### src/rtl/risc_execute.sv
// Single-issue execute stage: eight-entry register file, ALU with Z/C/N flags,
// retired-instruction counter and a store channel that stalls decode while busy.
module risc_execute #(
  parameter int DW = 8
) (
  input  logic          clk,
  input  logic          rst,
  input  logic          dec_valid,
  output logic          dec_ready,
  input  logic [3:0]    opcode,
  input  logic [2:0]    opnda,
  input  logic [2:0]    opndb,
  input  logic [2:0]    dst,
  output logic          st_valid,
  input  logic          st_ready,
  output logic [DW-1:0] st_data,
  output logic [2:0]    st_addr,
  output logic          flag_z,
  output logic          flag_c,
  output logic          flag_n,
  input  logic [2:0]    dbg_sel,
  output logic [DW-1:0] dbg_data,
  output logic [15:0]   retired
);

  typedef enum logic [0:0] {
    RUN     = 1'b0,
    ST_WAIT = 1'b1
  } state_t;

  localparam logic [3:0] OP_NOP = 4'h0;
  localparam logic [3:0] OP_ADD = 4'h1;
  localparam logic [3:0] OP_SUB = 4'h2;
  localparam logic [3:0] OP_AND = 4'h3;
  localparam logic [3:0] OP_OR  = 4'h4;
  localparam logic [3:0] OP_XOR = 4'h5;
  localparam logic [3:0] OP_INC = 4'h6;
  localparam logic [3:0] OP_DEC = 4'h7;
  localparam logic [3:0] OP_NOT = 4'h8;
  localparam logic [3:0] OP_NEG = 4'h9;
  localparam logic [3:0] OP_SHR = 4'hA;
  localparam logic [3:0] OP_SHL = 4'hB;
  localparam logic [3:0] OP_ROR = 4'hC;
  localparam logic [3:0] OP_ROL = 4'hD;
  localparam logic [3:0] OP_LDI = 4'hE;
  localparam logic [3:0] OP_ST  = 4'hF;

  logic [DW-1:0] r_regs [8];
  state_t        r_state;
  logic          r_st_valid;
  logic [DW-1:0] r_st_data;
  logic [2:0]    r_st_addr;
  logic          r_flag_z;
  logic          r_flag_c;
  logic          r_flag_n;
  logic [15:0]   r_retired;

  logic [DW-1:0] w_a;
  logic [DW-1:0] w_b;
  logic [DW-1:0] w_res;
  logic          w_c;
  logic          w_wr;
  logic          w_accept;
  logic          w_is_st;

  assign w_a      = r_regs[opnda];
  assign w_b      = r_regs[opndb];
  assign dec_ready = (r_state == RUN) || st_ready;
  assign w_accept = dec_valid && dec_ready;
  assign w_is_st  = (opcode == OP_ST);

  assign st_valid = r_st_valid;
  assign st_data  = r_st_data;
  assign st_addr  = r_st_addr;
  assign flag_z   = r_flag_z;
  assign flag_c   = r_flag_c;
  assign flag_n   = r_flag_n;
  assign retired  = r_retired;
  assign dbg_data = r_regs[dbg_sel];

  // ALU: result, carry/borrow and write-enable for the decoded opcode
  always_comb begin
    w_res = {DW{1'b0}};
    w_c   = 1'b0;
    w_wr  = 1'b0;
    case (opcode)
      OP_ADD: begin
        {w_c, w_res} = {1'b0, w_a} + {1'b0, w_b};
        w_wr = 1'b1;
      end
      OP_SUB: begin
        // the extra top bit of the widened difference is the borrow
        {w_c, w_res} = {1'b0, w_a} - {1'b0, w_b};
        w_wr = 1'b1;
      end
      OP_AND: begin
        w_res = w_a & w_b;
        w_wr  = 1'b1;
      end
      OP_OR: begin
        w_res = w_a | w_b;
        w_wr  = 1'b1;
      end
      OP_XOR: begin
        w_res = w_a ^ w_b;
        w_wr  = 1'b1;
      end
      OP_INC: begin
        {w_c, w_res} = {1'b0, w_a} + {{DW{1'b0}}, 1'b1};
        w_wr = 1'b1;
      end
      OP_DEC: begin
        {w_c, w_res} = {1'b0, w_a} - {{DW{1'b0}}, 1'b1};
        w_wr = 1'b1;
      end
      OP_NOT: begin
        w_res = ~w_a;
        w_wr  = 1'b1;
      end
      OP_NEG: begin
        w_res = {DW{1'b0}} - w_a;
        w_c   = |w_a;
        w_wr  = 1'b1;
      end
      OP_SHR: begin
        w_res = {1'b0, w_a[DW-1:1]};
        w_c   = w_a[0];
        w_wr  = 1'b1;
      end
      OP_SHL: begin
        w_res = {w_a[DW-2:0], 1'b0};
        w_c   = w_a[DW-1];
        w_wr  = 1'b1;
      end
      OP_ROR: begin
        w_res = {w_a[0], w_a[DW-1:1]};
        w_c   = w_a[0];
        w_wr  = 1'b1;
      end
      OP_ROL: begin
        w_res = {w_a[DW-2:0], w_a[DW-1]};
        w_c   = w_a[DW-1];
        w_wr  = 1'b1;
      end
      OP_LDI: begin
        w_res = DW'({opnda, opndb});
        w_wr  = 1'b1;
      end
      default: begin
        w_res = {DW{1'b0}};
        w_c   = 1'b0;
        w_wr  = 1'b0;
      end
    endcase
  end

  // Register file, flags and retired counter update on an accepted instruction
  always_ff @(posedge clk) begin
    if (rst) begin
      for (int i = 0; i < 8; i++) begin
        r_regs[i] <= {DW{1'b0}};
      end
      r_flag_z  <= 1'b0;
      r_flag_c  <= 1'b0;
      r_flag_n  <= 1'b0;
      r_retired <= 16'd0;
    end else if (w_accept) begin
      if (w_wr) begin
        r_regs[dst] <= w_res;
        r_flag_z    <= (w_res == {DW{1'b0}});
        r_flag_c    <= w_c;
        r_flag_n    <= w_res[DW-1];
      end
      if (opcode != OP_NOP) begin
        r_retired <= r_retired + 16'd1;
      end
    end
  end

  // Store-channel FSM with registered st_valid/st_data/st_addr
  always_ff @(posedge clk) begin
    if (rst) begin
      r_state    <= RUN;
      r_st_valid <= 1'b0;
      r_st_data  <= {DW{1'b0}};
      r_st_addr  <= 3'd0;
    end else begin
      case (r_state)
        RUN: begin
          if (w_accept && w_is_st) begin
            r_state    <= ST_WAIT;
            r_st_valid <= 1'b1;
            r_st_data  <= w_a;
            r_st_addr  <= dst;
          end
        end
        ST_WAIT: begin
          // decode can only be accepted here when st_ready is high
          if (st_ready) begin
            if (w_accept && w_is_st) begin
              r_st_data <= w_a;
              r_st_addr <= dst;
            end else begin
              r_state    <= RUN;
              r_st_valid <= 1'b0;
            end
          end
        end
        default: begin
          r_state    <= RUN;
          r_st_valid <= 1'b0;
        end
      endcase
    end
  end

endmodule

### config.mk
export PLATFORM = asap7
export DESIGN_NAME = risc_execute
export DESIGN_NICKNAME = d
export VERILOG_FILES = /design/src/rtl/risc_execute.sv
export SDC_FILE = /design/constraint.sdc
export NUM_CORES = 1
export LEC_CHECK = 0
export ABC_AREA = 1
export BUFFER_PORTS_ARGS = -buffer_cell BUFx2_ASAP7_75t_R
export CELL_PAD_IN_SITES_DETAIL_PLACEMENT = 2
export CELL_PAD_IN_SITES_GLOBAL_PLACEMENT = 2
export CORE_MARGIN = 0.75
export CORE_UTILIZATION = 35
export CORNER = BC
export CTS_BUF_LIST = BUFx4_ASAP7_75t_R
export CTS_CLUSTER_DIAMETER = 40
export DETAILED_ROUTE_END_ITERATION = 8
export PLACE_DENSITY_LB_ADDON = 0.15
export SETUP_SLACK_MARGIN = 50.0
export SYNTH_ARGS = -nofsm -noshare
export SYNTH_HDL_FRONTEND = slang
export SYNTH_SLANG_ARGS = --single-unit
### constraint.sdc
# times in ps, capacitances in fF
create_clock -name clk -period 470 [get_ports clk]
set_input_delay 23.5 -clock clk [delete_from_list [all_inputs] [get_ports clk]]
set_output_delay 23.5 -clock clk [all_outputs]
set_load 3 [all_outputs]
==> parameters.txt <==
Parameter                              Value

Status
  Status    complete, no violations

Power and ir drop
  Switching Fraction    40.72%
  Power Density    5603 mW/mm^2
  Leakage power summed over all cells    82.02 nW
  Portion of total power attributed to the clock network    22.2%
  Comb pwr share    35.4%
  Cell internal pwr    0.4522 mW
  Sequential cell fraction of total power    about 42%
  Peak supply drop    1.912 mV
  Switching power of the nets    0.3106 mW

Clock tree
  Number of buffers inserted by post-CTS setup repair    0
  PostCTS Resize Cnt    0
  Maximum buffer depth of the clock tree    2
  Clock Tree Root    BUFx4_ASAP7_75t_R
  Num Clock Sinks    96
  H-tree Lvls    3
  Clock buffer count from CTS    9
  TritonCTS clock tree    done
  Clock transition at the registers of the reported paths    23 ps
  CTS Hold Bufs    6
  Clock Latency Late Sink    53 ps

Routing
  Number of nets with antenna violations after detailed routing    0
  Post-route DRC violation count    0
  Number of design-rule violations left by the first detailed-router iteration    132
  Detailed Route WL    3849 um
  Average wire per standard cell    2.887 um
  Vias after detailed routing    10,060
  Avg Vias per Cell    7.544
  Number of detailed-route iterations in the first pass    4

Floorplanning
  Die outline area    430.6 sq um
  Initial Util    35.20%
  Core region area    368.5 sq um
  Site Rows    71
  Die height    20.75 um
  Top-Level Pins    60
  Overall die width    20.75 um

STA
  Setup repair after global routing missed its margin    false
  Final setup violation count    0
  Timing-limited maximum frequency    2655 MHz
  Worst-margin pin slew    187.1 ps
  Max Transition Viols Final    0
  Setup_tns    0 ps
  Worst setup skew after layout    5.323 ps
  Count of endpoints failing hold in the final timing report    0
  Worst max-slew margin expressed relative to the limit    41.54%
  Final period demand of the worst path    376.6 ps
  Final clock period utilization by the worst path    approximately four fifths

Run
  Number of maximum-capacitance constraint violations    0

Synth
  Mean post-synth cell area    0.1130 sq um
  Cell Area, Synth    129.7 sq um
  Syn_nets    around 1,200
  Top cell type by total area after synthesis    DFFHQNx1_ASAP7_75t_R
  Seq/Total Area, Yosys    21.58%
  Fraction of synthesized cell area taken by the top area cell type    a little over a fifth
  Ranking of synthesized cells by area    DFFHQNx1_ASAP7_75t_R, NAND2x1_ASAP7_75t_R, NOR2x1_ASAP7_75t_R, AOI21x1_ASAP7_75t_R, OAI21x1_ASAP7_75t_R
  Post-synth cell types    43
  Main flop type after synthesis    DFFHQNx1_ASAP7_75t_R
  Register bit total from synthesis    between 90 and 100
  Share of flip-flops with an asynchronous set or reset after synthesis    0%
  Number of warning messages in the yosys log    1
  Count of mapped cells out of synthesis    1,148

Global route
  Gr ovfl total    0
  Via count of the first global-routing pass    9,406
  All-Layer GR Usage    approximately 11%
  Pin count of the biggest net entering global routing    44
  Global-route wire length before repair    5680 um

Layout
  Share of cells above drive strength 1    18.30%
  Most common library cell in the layout ignoring fill and taps    NAND2x1_ASAP7_75t_R
  Cell area after layout    136.1 sq um
  Leading cell types in the layout, fill and taps excluded    NAND2x1_ASAP7_75t_R, INVx1_ASAP7_75t_R, NOR2x1_ASAP7_75t_R, AO21x1_ASAP7_75t_R, AOI21x1_ASAP7_75t_R
  Non-Filler Instances    1,333
  Ant. Diodes    0
  Synthesis-to-finish area growth    4.968%
  Number of nets in the layout    1,209

Setup path
  Sort of element at the end of the critical path    flop
  Launching element type of the critical path    flop
  Largest fanout on the critical path    12
  CP Data Arrival Time    428 ps
  Internal reg-to-reg setup slack    approximately 93 ps
  Data required time at the worst endpoint    522 ps
  Type of the worst setup path    flop to flop

Hold path
  Classification of the worst-slack hold path    input pin to flop

Place
  Buffers on Ports    59
  Number of placed cells counting well taps    1,310
  Total half-perimeter wirelength after legalization and detailed placement    a little over 3000 um
  Placed cell area    133.9 sq um
  Routability Congestion    0.5612
power by group through the flow:
stage,logic (mW),registers [mW],clock network (mW)
floorplan,0.234,0.334,0
CTS,0.271,0.323,0.173
finish,0.270,0.323,0.170
global route,0.283,0.323,0.181
global placement,0.269,0.336,0
detailed placement,0.269,0.336,0
layer usage:
layer / wire (um) / global-route usage, % / share of wire, %
M7: 0 / 0 / 0
M6: 0 / 0 / 0
M5: 45 / 1.351 / 1.2
M4: 169 / 1.389 / 4.4
M3: 1955 / 23.03 / 51
M2: 1678 / 26.05 / 44
stage by stage:
step | power, mW | setup WS [ps] | hold WS, ps | utilization (%)
2_1_floorplan | 0.5677 | 125.8 | 29.07 | -
3_3_place_gp | 0.6043 | 57.28 | 38.49 | 36.33
3_5_place_dp | 0.6052 | 51.57 | 38.66 | 36.33
4_1_cts | 0.7669 | 97.10 | 0.4287 | 36.90
5_1_grt | 0.7877 | 79.97 | 3.060 | 36.94
6_report | 0.7629 | 93.40 | 4.920 | 36.94
kinds of logic after synthesis:
kind of cell | Yosys count | share of synthesized area (%)
buffers and inverters | 215 | 10.00
DFF | 96 | 21.58
adders and majority gates | 2 | 0.3147
and+or+nand+nor | 403 | 29.97
AOI/OAI and AO/OA | 421 | 36.76
xor gates and xnor gates | 11 | 1.371
synth_stat cells, types with 3 or more instances:
library cell          instances
NAND2x2_ASAP7_75t_R           5
NOR2x2_ASAP7_75t_R           15
XNOR2x2_ASAP7_75t_R           3
AND2x2_ASAP7_75t_R           33
AOI22x1_ASAP7_75t_R           4
AO22x1_ASAP7_75t_R           19
AND3x1_ASAP7_75t_R           27
OAI22x1_ASAP7_75t_R          48
BUFx12f_ASAP7_75t_R           4
AO21x1_ASAP7_75t_R          108
XOR2x2_ASAP7_75t_R            7
BUFx3_ASAP7_75t_R            10
NOR3x1_ASAP7_75t_R            6
OAI21x1_ASAP7_75t_R          95
INVx1_ASAP7_75t_R           145
NAND3x1_ASAP7_75t_R          17
DFFHQNx1_ASAP7_75t_R         96
BUFx2_ASAP7_75t_R            24
NOR2x1_ASAP7_75t_R          141
NAND2x1_ASAP7_75t_R         146
INVx2_ASAP7_75t_R            15
OR4x1_ASAP7_75t_R             3
BUFx6f_ASAP7_75t_R            8
AOI221x1_ASAP7_75t_R          3
BUFx4f_ASAP7_75t_R            3
AOI211x1_ASAP7_75t_R          3
OA21x2_ASAP7_75t_R           35
AOI21x1_ASAP7_75t_R         103
worst paths after layout:
| path | from | to | cells past startpoint |
|---|---|---|---|
| worst max-delay path | r_regs[6][1] | flag_z | 18 |
| worst max register to register | r_regs[6][1] | flag_z | 18 |
| worst min-delay path | dst[1] | st_addr[1] | 3 |
| worst min register to register | r_regs[4][6] | r_regs[4][6] | 1 |
final cells by class:
class | instances | area (sq um)
fill | 2379 | 232.4
multi-input combinational | 837 | 88.73
sequential | 96 | 27.99
inverter | 164 | 7.567
timing repair buffer | 79 | 6.051
tap | 142 | 4.141
clock buffer | 9 | 0.9185
clock inverter | 6 | 0.7436
sequential cells by signal, summed over array words and instances, names as in the netlist:
signal,flops
st_valid,1
st_addr,3
st_data,8
retired,16
flag_c,1
flag_n,1
r_state,1
flag_z,1
r_regs,64
worst max-delay path, cell delays in order (launching register included):
cell	delay, ps
DFFHQNx1_ASAP7_75t_R	56
NOR2x1_ASAP7_75t_R	17
OAI21x1_ASAP7_75t_R	15
AOI21x1_ASAP7_75t_R	14
NOR2x2_ASAP7_75t_R	33
INVx4_ASAP7_75t_R	16
FAx1_ASAP7_75t_R	42
NOR2x1_ASAP7_75t_R	12
AOI221x1_ASAP7_75t_R	14
OAI21x1_ASAP7_75t_R	11
NOR2x1_ASAP7_75t_R	10
NAND2x1_ASAP7_75t_R	15
NOR3x2_ASAP7_75t_R	27
NAND2x1_ASAP7_75t_R	20
NOR2x1_ASAP7_75t_R	12
NAND3x1_ASAP7_75t_R	18
NOR2x1_ASAP7_75t_R	11
NAND2x1_ASAP7_75t_R	11
AOI21x1_ASAP7_75t_R	8
Note: power is estimated with default switching activity, not from simulation.
